**src/rtl/i2c_reg_bank.sv**
```systemverilog
// i2c_reg_bank: EEPROM-style register file behind an I2C slave byte interface.
// Latency: read_data and ptr update 1 clk after the strobe or flag that moves them.
// Backpressure: none; every strobe is consumed on the cycle it arrives. The slave paces reads.
//
// Ports:
//   clk, rst        system clock; synchronous active-high reset
//   hitar, i2c_rw   slave address match (level) and transfer direction
//   flag_start / flag_restart / flag_stop   one-cycle bus condition pulses
//   write_data, write_en   received data byte and its strobe (address byte excluded)
//   read_en         slave has consumed read_data into its shifter
//   read_data       registered byte at the current pointer
//   ptr, busy       pointer visibility and "transfer in progress"
//
// Optional write protect, enabled by defining I2C_REG_BANK_WP_EN. It adds:
//   wp      while high, data writes are dropped but the pointer still advances
//   wp_err  one-cycle pulse for each dropped write
//
// Protocol: the first byte of a write transfer loads the pointer. Later bytes
// are stored at the pointer, which then auto-increments. Reads are served from
// the pointer, which auto-increments on each read_en. The pointer wraps modulo
// DEPTH and survives STOP, so a bare read continues from the current address.

module i2c_reg_bank #(
    parameter int         DEPTH    = 16,     // power of two, 2..256
    parameter int         PTR_W    = 4,      // must equal log2(DEPTH)
    parameter logic [7:0] INIT_VAL = 8'h00
) (
    input  logic             clk,
    input  logic             rst,
    input  logic             hitar,
    input  logic             i2c_rw,
    input  logic             flag_start,
    input  logic             flag_restart,
    input  logic             flag_stop,
    input  logic [7:0]       write_data,
    input  logic             write_en,
    input  logic             read_en,
`ifdef I2C_REG_BANK_WP_EN
    input  logic             wp,
    output logic             wp_err,
`endif
    output logic [7:0]       read_data,
    output logic [PTR_W-1:0] ptr,
    output logic             busy
);

    localparam logic [1:0] ST_IDLE    = 2'd0;
    localparam logic [1:0] ST_PTR     = 2'd1;
    localparam logic [1:0] ST_DATA_WR = 2'd2;
    localparam logic [1:0] ST_DATA_RD = 2'd3;

    localparam logic [PTR_W-1:0] PTR_ONE = PTR_W'(1);

    logic [7:0]       regs_q [DEPTH];
    logic [1:0]       state_q, state_d;
    logic [PTR_W-1:0] ptr_q, ptr_d;
    logic [7:0]       read_data_q, read_data_d;
    logic             busy_q;

    // Set by reset, cleared once hitar is seen low. This keeps a transfer that
    // was in flight when reset hit from being picked up halfway through. The
    // bank rejoins the bus only on a fresh address match.
    logic             blocked_q, blocked_d;

    logic             wr_fire;     // store write_data at ptr_q this cycle
    logic [1:0]       entry_state; // where an address phase lands us
    logic             in_xfer;

`ifdef I2C_REG_BANK_WP_EN
    logic             wr_drop;
    logic             wp_err_q;
`endif

    assign in_xfer = (state_q != ST_IDLE);

    // Decision made at IDLE. A restart, or a START seen mid-transfer, reuses it
    // on the same cycle.
    always_comb begin
        entry_state = ST_IDLE;
        if (hitar && !blocked_q) begin
            entry_state = i2c_rw ? ST_DATA_RD : ST_PTR;
        end
    end

    always_comb begin
        state_d   = state_q;
        ptr_d     = ptr_q;
        wr_fire   = 1'b0;
        blocked_d = blocked_q & hitar;
`ifdef I2C_REG_BANK_WP_EN
        wr_drop   = 1'b0;
`endif

        // Datapath effects depend only on the current state. They take effect
        // even when a STOP, restart or hitar drop arrives on the same cycle.
        // Strobes that do not match the current state are ignored.
        case (state_q)
            ST_PTR: begin
                if (write_en) begin
                    ptr_d = write_data[PTR_W-1:0];
                end
            end
            ST_DATA_WR: begin
                if (write_en) begin
                    ptr_d = ptr_q + PTR_ONE;
`ifdef I2C_REG_BANK_WP_EN
                    wr_fire = !wp;
                    wr_drop = wp;
`else
                    wr_fire = 1'b1;
`endif
                end
            end
            ST_DATA_RD: begin
                if (read_en) begin
                    ptr_d = ptr_q + PTR_ONE;
                end
            end
            default: begin
            end
        endcase

        // Control: STOP wins, then restart, then abort on loss of address match.
        if (flag_stop) begin
            state_d = ST_IDLE;
        end else if (flag_restart || (flag_start && in_xfer)) begin
            state_d = entry_state;
        end else if (in_xfer && !hitar) begin
            state_d = ST_IDLE;
        end else begin
            case (state_q)
                ST_IDLE: state_d = entry_state;
                ST_PTR:  if (write_en) state_d = ST_DATA_WR;
                default: begin
                end
            endcase
        end
    end

    // read_data follows the post-update pointer. A write always goes to ptr_q,
    // and in that same cycle the pointer moves off it (DEPTH >= 2). So the
    // location addressed by ptr_d never changes this cycle, and regs_q is
    // already correct for it.
    always_comb begin
        read_data_d = regs_q[ptr_d];
    end

    always_ff @(posedge clk) begin
        if (rst) begin
            state_q     <= ST_IDLE;
            ptr_q       <= '0;
            read_data_q <= INIT_VAL;
            busy_q      <= 1'b0;
            blocked_q   <= 1'b1;
            for (int i = 0; i < DEPTH; i++) begin
                regs_q[i] <= INIT_VAL;
            end
        end else begin
            state_q     <= state_d;
            ptr_q       <= ptr_d;
            read_data_q <= read_data_d;
            busy_q      <= (state_d != ST_IDLE);
            blocked_q   <= blocked_d;
            if (wr_fire) begin
                regs_q[ptr_q] <= write_data;
            end
        end
    end

`ifdef I2C_REG_BANK_WP_EN
    always_ff @(posedge clk) begin
        if (rst) begin
            wp_err_q <= 1'b0;
        end else begin
            wp_err_q <= wr_drop;
        end
    end

    assign wp_err = wp_err_q;
`endif

    assign read_data = read_data_q;
    assign ptr       = ptr_q;
    assign busy      = busy_q;

endmodule
```
**config.mk**
```make
export PLATFORM = ihp-sg13g2
export DESIGN_NAME = i2c_reg_bank
export DESIGN_NICKNAME = d
export VERILOG_FILES = /design/src/rtl/i2c_reg_bank.sv
export SDC_FILE = /design/constraint.sdc
export NUM_CORES = 1
export LEC_CHECK = 0
export ABC_AREA = 1
export BUFFER_PORTS_ARGS = -buffer_cell sg13g2_buf_1
export CORE_MARGIN = 35
export CORE_UTILIZATION = 60
export CTS_BUF_LIST = sg13g2_buf_8
export DETAILED_ROUTE_END_ITERATION = 7
export PLACE_DENSITY = 0.86
export SLEW_MARGIN = 20
export SYNTH_ARGS = -nofsm -noshare
export SYNTH_HDL_FRONTEND = slang
export SYNTH_SLANG_ARGS = --single-unit
```
**constraint.sdc**
```tcl
create_clock -name clk -period 2.8 [get_ports clk]
set_clock_uncertainty 0.05 [all_clocks]
set_input_delay 0.56 -clock clk [delete_from_list [all_inputs] [get_ports clk]]
set_output_delay 0.56 -clock clk [all_outputs]
set_load 0.005 [all_outputs]
```
After elaboration in Yosys (flattened, before gate mapping) --
Memories as Yosys holds them, arrays and structs flattened. A register that Yosys moved wholly into a read port is not among the register bits. Index checks and enable logic that the tools add are counted.
Word-level totals: register bits 8, latch bits 0, memory bits (writable) 128, bits in read-only memories 0, input bits 17, output and inout bits 13, logic and storage cells 41, memories 1
Memories:
- regs_q | depth 16, width 8, rd ports 1, clocked after Yosys merged registers in 1, write ports 16, RTL line 54 | logic [7:0] regs_q [DEPTH];
Cells by class: add/sub/neg operators 1, $mul 0, divide/modulo/power cells 0, magnitude comparators 0, equality and inequality tests 3, shift operators 0, muxes and demuxes 21, bitwise operators 1, reduce and logical (&&, ||, !) cells 10
Operator list (number):
- 2-to-1 mux 4 bit | 4
- 2-to-1 mux 2 bit | 6
- case mux 4 bit (3 select lines) | 1
- 2-to-1 mux 1 bit | 8
- 2-to-1 mux 8 bit | 1
- OR reduction 8 bit | 1
- adder 4 x 1 -> 4 bit (second input constant) | 1
- equality test 2 bit (second input constant) | 2
- case mux 2 bit (2 select lines) | 1
- nonzero test 2 bit | 2
- logical AND 1 bit | 3
- equality test 2 x 1 -> 1 bit (second input constant) | 1
- zero test 1 bit | 2
- zero test 2 bit | 1
- AND 1 bit | 1
- logical OR 1 bit | 1

Depth between registers and ports, before layout --
Gate-level depths: netlist of the first run.
depth after elaboration 8, mapped depth 14

Least setup slack after synthesis of the first run --
OpenSTA, ideal clock, no wires.
kind input-to-reg, start point input port read_en, end point register read_data_q[0] (netlist: read_data[0]), read port of regs_q, library setup time 0.118 ns, data arrival time 1.363 ns, required time 2.632 ns, setup slack 1.269 ns, stages 12, path buffers 2, path through nand3_1 -> inv_1 -> nor3_1 -> nor2b_2 -> nand2_2 -> buf_16 -> buf_8 -> nand2b_1 -> nand3_1 -> nand3_1 -> nand3_1 -> nand2_1
On the way: longest elaborated chain between the ends 2
Ends and longest elaborated chain:
- from (decl) | RTL line 37 | input logic read_en,
- 2-to-1 mux 4 bit | RTL line 115 | if (read_en) begin
- case mux 4 bit (3 select lines) | RTL line 97 | case (state_q)
- to (decl) | RTL line 57 | logic [7:0] read_data_q, read_data_d;
No other way between the ends. A chain may end at the register's enable or synchronous reset.

Worst setup path after layout of the first run --
start point input port write_en, end point register read_data_q[7] (netlist: read_data[7]), read port of regs_q
On the way: longest elaborated chain between the ends 2, elaborated cells between the ends (all ways) 3
Ends and longest elaborated chain:
- from (decl) | RTL line 36 | input logic write_en,
- 2-to-1 mux 4 bit (on tied branches) | RTL line 104, 99
- case mux 4 bit (3 select lines) (*) | RTL line 97
Mark *: on every way between the ends. The rest lies on a longest branch, timed or not.

==> results.json, run 1 <==
{
  "drc": 0,
  "totalWireLength_um": 27900,
  "worstMarginPinSlew_ns": 0.382,
  "cts_tree": "done",
  "synth_area_leader_cell": "dfrbpq_1",
  "grt_pass1_vias": 6427,
  "grt_usage_pct": 7.57,
  "hp-start": "regs_q[14][2]",
  "drive_above_1_share_pct": 7.57,
  "avgViaCountPerCell": 5.93,
  "arrival_ns": 2.11,
  "syn-cell-area_mm2": 0.0135,
  "p_leak_nw": 450,
  "hold_violations": 0,
  "period_share_pct": 70.6,
  "initial_core_util_pct": 62.8,
  "cp.required_ns": 2.93,
  "critPathLaunch": "write_en",
  "insertion_delay_ns": 0.31,
  "synth.distinct_cells": 25,
  "n_antenna_cell": 0,
  "cts_max_path_buffers": 3,
  "vias": 6495,
  "fmax_mhz": 506,
  "synth_cells": 837,
  "power_density_mw_per_mm2": 312,
  "stdcell_area_mm2": 0.0157,
  "post_synth_main_area_contributors": "dfrbpq_1 (52%), o21ai_1 (9.1%), nand3_1 (8.5%)",
  "fillers": 981,
  "cp-end-kind": "flip-flop",
  "numClockSinks": 144,
  "ys_warn_count": 1,
  "die_h_um": 220,
  "syn_avg_cell_area_um2": 16.1,
  "switching_share_pct": 16.0,
  "grt_start_max_net_pins": 17,
  "synth_most_common_cell": "nand2_1",
  "post-cts-setup-buffer-count": 0,
  "htreeDepth": 5,
  "routedWlPerCell_um": 25.4,
  "setup_violations": 0,
  "placed_area_mm2": 0.0145,
  "post-route-min-period_ns": 1.98,
  "cp_max_fo": 8,
  "synth-seq-cells": 144,
  "finalMaxSlewViolations": 0,
  "drv_fanout": 1,
  "power.combinational.fraction_pct": 3.0,
  "die-area_mm2": 0.0484,
  "synth_seq_area_share_pct": 52.2,
  "rsz0062_at_grt": "no",
  "port_buffers": 29,
  "post_cts_resized": 0,
  "switchingPower_mw": 0.785,
  "cts_made_buffers": 49,
  "cp-start-kind": "input pin",
  "drv_cap": 0,
  "clockPowerShare_pct": 40.0,
  "nets": 1099,
  "ant_nets": 0,
  "grt_pass1_wl_um": 42500,
  "synth_top_area_share_pct": 52.2,
  "dp_hpwl_um": 20800,
  "failed_checks": "max-fanout violations",
  "relSlewSlack_pct": 84.8,
  "core-area_mm2": 0.0215,
  "critPathKind": "in2reg",
  "area_delta_synth_final_pct": 16.6,
  "regToRegStartpoint": "state_q[1]",
  "seq_power_share_pct": 57.0,
  "hold_path.class": "reg2reg",
  "synth-main-ff-cell": "dfrbpq_1",
  "finalSetupTns_ns": 0,
  "ios": 30,
  "antenna_found_initial": 0,
  "yosys-top-cells-count": "nand2_1 (147), dfrbpq_1 (144), o21ai_1 (136)",
  "root_buffer": "buf_8",
  "hold_buffers": 0,
  "ir_drop_v": 0.00422,
  "intPower_mw": 4.12,
  "overflow": 0,
  "first_pass_iters": 5,
  "tapCellCount": 0,
  "dieWidth_um": 220,
  "placementRows": 38,
  "drt-initial-drc-count": 382,
  "outcome": "complete, but fails checks",
  "finalWeightedCongestion": 0.511,
  "clk_pin_slew_ns": 0.03
}
[stage by stage]
step | hold slack [ns] | util (%) | power [mW] | setup WS [ns] | cells
2_1_floorplan | 0.216 | - | 2.92 | 1.27 | 980
3_3_place_gp | 0.225 | 67.4 | 2.96 | 0.635 | 1031
3_5_place_dp | 0.229 | 67.4 | 2.96 | 0.542 | 1031
4_1_cts | 0.237 | 73.2 | 4.91 | 0.856 | 1096
5_1_grt | 0.248 | 73.2 | 5.03 | 0.690 | 1096
6_report | 0.234 | 73.2 | 4.91 | 0.823 | 1096
[area by class of cell]
class	count	area, µm²	share of cell area [%]
clock buffers	49	1160	7.34
clock inverters	16	87.1	0.553
inverters	48	279	1.77
multi-input cells	601	5440	34.6
flip-flops and latches	144	7050	44.8
tie cells	144	1050	6.64
repair buffers	94	682	4.33
[per-layer routing]
| metal | GRT usage [%] | vias to the layer above | routed length [µm] | part of all wire [%] |
|---|---|---|---|---|
| Metal5 | 0 | - | 60 | 0.22 |
| Metal4 | 0.347 | 6 | 1560 | 5.6 |
| Metal2 | 18.6 | 2984 | 14200 | 51 |
| Metal3 | 12.1 | 240 | 12000 | 43 |
| Metal1 | - | 3265 | - | - |
[cell families (layout without fill, tap and decap cells)]
kind of cell / Yosys count / count (layout) / share of synthesized area, %
AND/OR/NAND/NOR: 460 / 460 / 30.8
flip-flops: 144 / 144 / 52.2
AO/OA/AOI/OAI: 141 / 141 / 9.50
buffers and inverters: 91 / 207 / 7.43
other: 1 / 144 / 0.0537
[critical path, cell delays in order]
cell      delay, ns
buf_1          0.10
nand3_1        0.10
nand2b_1       0.09
nor2b_2        0.15
buf_1          0.18
buf_1          0.18
buf_1          0.18
buf_1          0.19
nand3b_1       0.12
nand3_1        0.06
nand3_1        0.08
nand3_1        0.06
nand2_1        0.05
[layout by cell type, fill, tap and decap left out]
cell type and instances:
a21oi_1 4, nand2b_2 10, buf_1 94, nand3b_1 56, dfrbpq_1 144, nor2_1 34, nand2_2 6, nor3_2 3
inv_2 4, nand3_1 126, o21ai_1 136, nor2_2 5, a21o_1 1, buf_8 49, nand2_1 147, inv_1 58
nor2b_1 9, nor3_1 2, inv_4 2, nand2b_1 58, tiehi 144, nor2b_2 4
[registers in the layout, indices dropped and copies added (netlist names)]
| signal | count |
|---|---|
| busy | 1 |
| regs_q | 128 |
| state_q | 2 |
| read_data | 8 |
| blocked_q | 1 |
| ptr | 4 |
[power groups by stage]
stage	clock, mW	sequential (mW)	combinational, mW
global placement	0	2.82	0.141
floorplan	0	2.82	0.104
finish	1.96	2.80	0.148
detailed placement	0	2.82	0.142
CTS	1.97	2.80	0.143
global route	2.07	2.80	0.165
[final timing paths]
kind         slack, ns            end  cells after the start
min               0.23  regs_q[14][2]                      2
max               0.82   read_data[7]                     13
min reg2reg       0.23  regs_q[14][2]                      2
max reg2reg       0.83   read_data[7]                     13
Power figures use the tool's default switching activity.
==> run 2, diff against run 1 <==
Clock period 2.8 ns to 1.9 ns, I/O delays scaled along.
==> results.json, run 2 (synthesized netlist as in run 1, its figures left out) <==
{
  "outcome": "complete, but fails checks",
  "failed_checks": "max-fanout violations",
  "n_antenna_cell": 0,
  "htreeDepth": 5,
  "ir_drop_v": 0.00734,
  "routedWlPerCell_um": 25.5,
  "drt-initial-drc-count": 381,
  "area_delta_synth_final_pct": 17.8,
  "numClockSinks": 144,
  "layout_common_cells": "nand2_1 (147), dfrbpq_1 (144), tiehi (144)",
  "relSlewSlack_pct": 85.8,
  "setup_violations": 0,
  "ant_nets": 0,
  "fin_util_pct": 74.0,
  "largest_reg_flops": 128,
  "ios": 30,
  "arrival_ns": 1.90,
  "placementRows": 38,
  "overflow": 0,
  "cp-start-kind": "flip-flop",
  "worstMarginPinSlew_ns": 0.355,
  "cts_max_path_buffers": 3,
  "dp_hpwl_um": 21100,
  "hold_buffers": 0,
  "drc": 0,
  "totalWireLength_um": 28100,
  "clk_pin_slew_ns": 0.03,
  "rsz0062_at_grt": "no",
  "finalSetupTns_ns": 0,
  "cts_tree": "done",
  "nets": 1105,
  "pre_cts_slack_ns": -0.0139,
  "fin_ws_ns": 0.135,
  "grt_usage_pct": 7.69,
  "avgViaCountPerCell": 5.86,
  "insertion_delay_ns": 0.31,
  "hold_violations": 0,
  "die-area_mm2": 0.0484,
  "post-route-min-period_ns": 1.77,
  "vias": 6458,
  "drive_above_1_share_pct": 8.98,
  "die_h_um": 220,
  "first_pass_iters": 4,
  "finalMaxSlewViolations": 0,
  "regMostFlops": "regs_q",
  "post_cts_resized": 0,
  "drv_fanout": 1,
  "grt_start_max_net_pins": 17,
  "finalWeightedCongestion": 0.515,
  "critPathKind": "reg2reg",
  "antenna_found_initial": 0,
  "initial_core_util_pct": 62.8,
  "tapCellCount": 0,
  "cts_made_buffers": 49,
  "cp_max_fo": 8,
  "layout_commonest_cell": "nand2_1",
  "p_total_mw": 7.25,
  "grt_pass1_vias": 6360,
  "p_leak_nw": 447,
  "period_share_pct": 92.9,
  "fmax_mhz": 566,
  "cp-end-kind": "flip-flop",
  "root_buffer": "buf_8",
  "dieWidth_um": 220,
  "hold_path.class": "in2reg",
  "core-area_mm2": 0.0215,
  "grt_pass1_wl_um": 42900,
  "cp.required_ns": 2.04,
  "power_density_mw_per_mm2": 455,
  "port_buffers": 29,
  "post-cts-setup-buffer-count": 0,
  "drv_cap": 0
}
## run 2: critical path: stages (launching register included)
cell and delay (ns):
dfrbpq_1 0.26, nand3_1 0.19, inv_1 0.06, nor3_1 0.06, nor2b_2 0.11, nand2_2 0.11, buf_8 0.11, buf_8 0.07
buf_1 0.12, buf_1 0.09, nand2b_1 0.04, nand3_1 0.09, nand3_1 0.07, nand3_1 0.13, nand2_1 0.07
## run 2: area by class of cell
type                            instances  area, µm²
Timing Repair Buffer                  100        847
Clock inverter                         16       87.1
Sequential cell                       144       7050
Fill cell                             955       5600
Inverter                               48        279
Clock buffer                           49       1160
Tie cell                              144       1050
Multi-Input combinational cell        601       5440
## run 2: worst paths after layout
check                              startpoint             to  slack (ns)  depth (start not counted)
worst max-delay path               state_q[1]   read_data[5]        0.13                         14
worst min-delay path                flag_stop     state_q[0]        0.24                          4
worst max register to register     state_q[1]   read_data[5]        0.13                         14
worst min register to register  regs_q[11][4]  regs_q[11][4]        0.24                          2
## run 2: report_power, final
group          internal, mW  switching (mW)  total (mW)
Combinational        0.0548           0.170       0.225
Clock                  1.91           0.988        2.90
Sequential             4.12         0.00489        4.12
## run 2: layer usage
layer / wire length (µm) / GRT usage (%) / vias to the layer above / share of wire, %
Metal1: - / - / 3283 / -
Metal2: 13900 / 18.7 / 2897 / 49
Metal3: 12400 / 12.4 / 278 / 44
Metal4: 1810 / 0.302 / 0 / 6.4
Metal5: 0 / 0 / - / 0
## run 2: through the flow
stage                     hold slack, ns  cell area [µm²]  cells
final                              0.235            15900   1102
after global routing               0.223            15900   1102
after CTS                          0.222            15900   1102
after detailed placement           0.229            14700   1037
after global placement             0.225            14700   1036
after floorplan                    0.216            14500    980
==> run 3, diff against run 2 <==
Settings changed: ABC_AREA 1 to not set, BUFFER_PORTS_ARGS -buffer_cell sg13g2_buf_1 to -buffer_cell sg13g2_buf_2.
==> results.json, run 3 <==
{
  "antenna_found_initial": 0,
  "switching_share_pct": 15.7,
  "dieWidth_um": 219,
  "nets": 986,
  "n_antenna_cell": 0,
  "switchingPower_mw": 1.14,
  "period_share_pct": 93.3,
  "seq_power_share_pct": 56.8,
  "drv_cap": 0,
  "relSlewSlack_pct": 84.7,
  "largest_reg_flops": 128,
  "synth.distinct_cells": 33,
  "synth_most_common_cell": "nand2_1",
  "p_leak_nw": 446,
  "hold_path.class": "in2reg",
  "path_cells": "buf_1, nand3b_1, and2_1, a221oi_1, buf_1, buf_8, mux4_1, a21oi_1, o21ai_1",
  "critPathSlowestCell": "mux4_1",
  "post_synth_main_area_contributors": "dfrbpq_1 (53%), nand2_1 (11%), mux4_1 (9.2%)",
  "grt_pass1_vias": 5870,
  "cp_max_fo": 8,
  "ios": 30,
  "synth_top_area_share_pct": 53.0,
  "finalMaxSlewViolations": 0,
  "layout_common_cells": "nand2_1 (198), dfrbpq_1 (144), tiehi (144)",
  "rsz0062_at_grt": "no",
  "initial_core_util_pct": 62.3,
  "ir_drop_v": 0.00602,
  "drt-initial-drc-count": 526,
  "ys_warn_count": 1,
  "vias": 5999,
  "finalWeightedCongestion": 0.467,
  "die_h_um": 219,
  "numClockSinks": 144,
  "power_density_mw_per_mm2": 451,
  "intPower_mw": 6.10,
  "cp_common_cell": "buf_1",
  "place_inst": 918,
  "cts_max_path_buffers": 3,
  "cts_made_buffers": 49,
  "outcome": "complete, but fails checks",
  "cts_tree": "done",
  "hold_violations": 0,
  "failed_checks": "max-fanout violations",
  "grt_start_max_net_pins": 17,
  "synth_seq_area_share_pct": 53.0,
  "drive_above_1_share_pct": 12.3,
  "drc": 0,
  "core-area_mm2": 0.0214,
  "synth-seq-cells": 144,
  "synth-main-ff-cell": "dfrbpq_1",
  "crit_path_max_incr_delay_ns": 0.25,
  "clk_pin_slew_ns": 0.03,
  "routedWlPerCell_um": 27.2,
  "power.combinational.fraction_pct": 3.0,
  "hold_buffers": 0,
  "setup_violations": 0,
  "stdcell_count": 983,
  "first_pass_iters": 5,
  "cp.required_ns": 2.03,
  "die-area_mm2": 0.0480,
  "synth_cells": 716,
  "cp-start-kind": "flip-flop",
  "insertion_delay_ns": 0.30,
  "root_buffer": "buf_8",
  "grt_usage_pct": 7.32,
  "critPathKind": "reg2reg",
  "synth_area_leader_cell": "dfrbpq_1",
  "overflow": 0,
  "drv_fanout": 1,
  "post-route-min-period_ns": 1.77,
  "ant_nets": 0,
  "htreeDepth": 5,
  "placementRows": 38,
  "dp_hpwl_um": 19700,
  "area_delta_synth_final_pct": 20.7,
  "finalSetupTns_ns": 0,
  "grt_pass1_wl_um": 40900,
  "totalWireLength_um": 26700,
  "regMostFlops": "regs_q",
  "syn-cell-area_mm2": 0.0133,
  "clockPowerShare_pct": 40.2,
  "arrival_ns": 1.90,
  "layout_commonest_cell": "nand2_1",
  "fmax_mhz": 564,
  "port_buffers": 29,
  "tapCellCount": 0,
  "avgViaCountPerCell": 6.10,
  "syn_avg_cell_area_um2": 18.6,
  "yosys-top-cells-count": "nand2_1 (198), dfrbpq_1 (144), o21ai_1 (107)",
  "cp-end-kind": "flip-flop",
  "worstMarginPinSlew_ns": 0.384
}
-- run 3: cell types whose count changed in the layout (fill, tap and decap cells not counted), moves of 8 or more --
cell / change
nand3b_1: -52
mux4_1: +32
mux2_1: +32
buf_1: -8
nand2b_1: -56
nand2_1: +51
buf_2: +32
nand2b_2: -10
o21ai_1: -29
nor2_1: -17
nor2b_1: +24
nand3_1: -122
inv_1: -34
a22oi_1: +8
-- run 3: per-layer routing --
metal / wire, µm / track usage [%]
Metal5: 33 / 0
Metal4: 1710 / 0.411
Metal3: 10700 / 10.6
Metal2: 14300 / 19.1
-- run 3: path summary, 6_finish.rpt --
kind	from	endpoint	slack [ns]	cells past startpoint
setup / recovery	state_q[1]	read_data[4]	0.13	9
hold / removal	rst	ptr[1]	0.19	2
setup reg to reg	state_q[1]	read_data[4]	0.13	9
hold reg to reg	regs_q[6][4]	regs_q[6][4]	0.24	2
-- run 3: power groups by stage --
| stage | logic (mW) | registers (mW) | clock network [mW] |
|---|---|---|---|
| 2_1_floorplan | 0.150 | 4.15 | 0 |
| 3_3_place_gp | 0.201 | 4.15 | 0 |
| 3_5_place_dp | 0.206 | 4.15 | 0 |
| 4_1_cts | 0.208 | 4.12 | 2.91 |
| 5_1_grt | 0.235 | 4.11 | 3.04 |
| 6_report | 0.217 | 4.12 | 2.91 |
-- run 3: layout make-up --
type,instances,area [µm²]
repair buffers,127,1170
multi-input cells,493,5500
clock inverters,16,87.1
clock buffers,49,1160
inverters,10,58.1
tie cells,144,1050
flip-flops and latches,144,7050
fillers,826,5300
-- run 3: worst max-delay path: cells and delay by family, from the launching register on --
family	cells	cell delay, ns
buffers and inverters	3	0.43
AOI/OAI and AO/OA	3	0.43
and+or+nand+nor	2	0.31
muxes	1	0.25
DFF	1	0.19
-- run 3: cell families (layout without fill, tap and decap cells) --
group,after synthesis,after routing,share of synthesized area (%)
AND/OR/NAND/NOR,294,294,18.0
flip-flops,144,144,53.0
AO/OA/AOI/OAI,134,134,9.58
buffers and inverters,78,202,5.69
multiplexers,65,65,13.7
other,1,144,0.0545
-- run 3: what timing repair did --
action                                  CTS  global route
endpoints found under the setup margin    0             7
gates resized for setup                   0             2
setup buffers                             0             0
-- run 3: metrics by stage --
step	power, mW	setup slack, ns	area, µm²	hold slack (ns)	utilization [%]
final	7.24	0.128	16100	0.195	75.2
after global routing	7.39	0.0104	16100	0.186	75.2
after CTS	7.23	0.0468	16100	0.178	75.2
after detailed placement	4.36	0.00899	14800	0.236	69.4
after global placement	4.35	0.0529	14800	0.231	69.4
after floorplan	4.30	0.336	14400	0.222	-
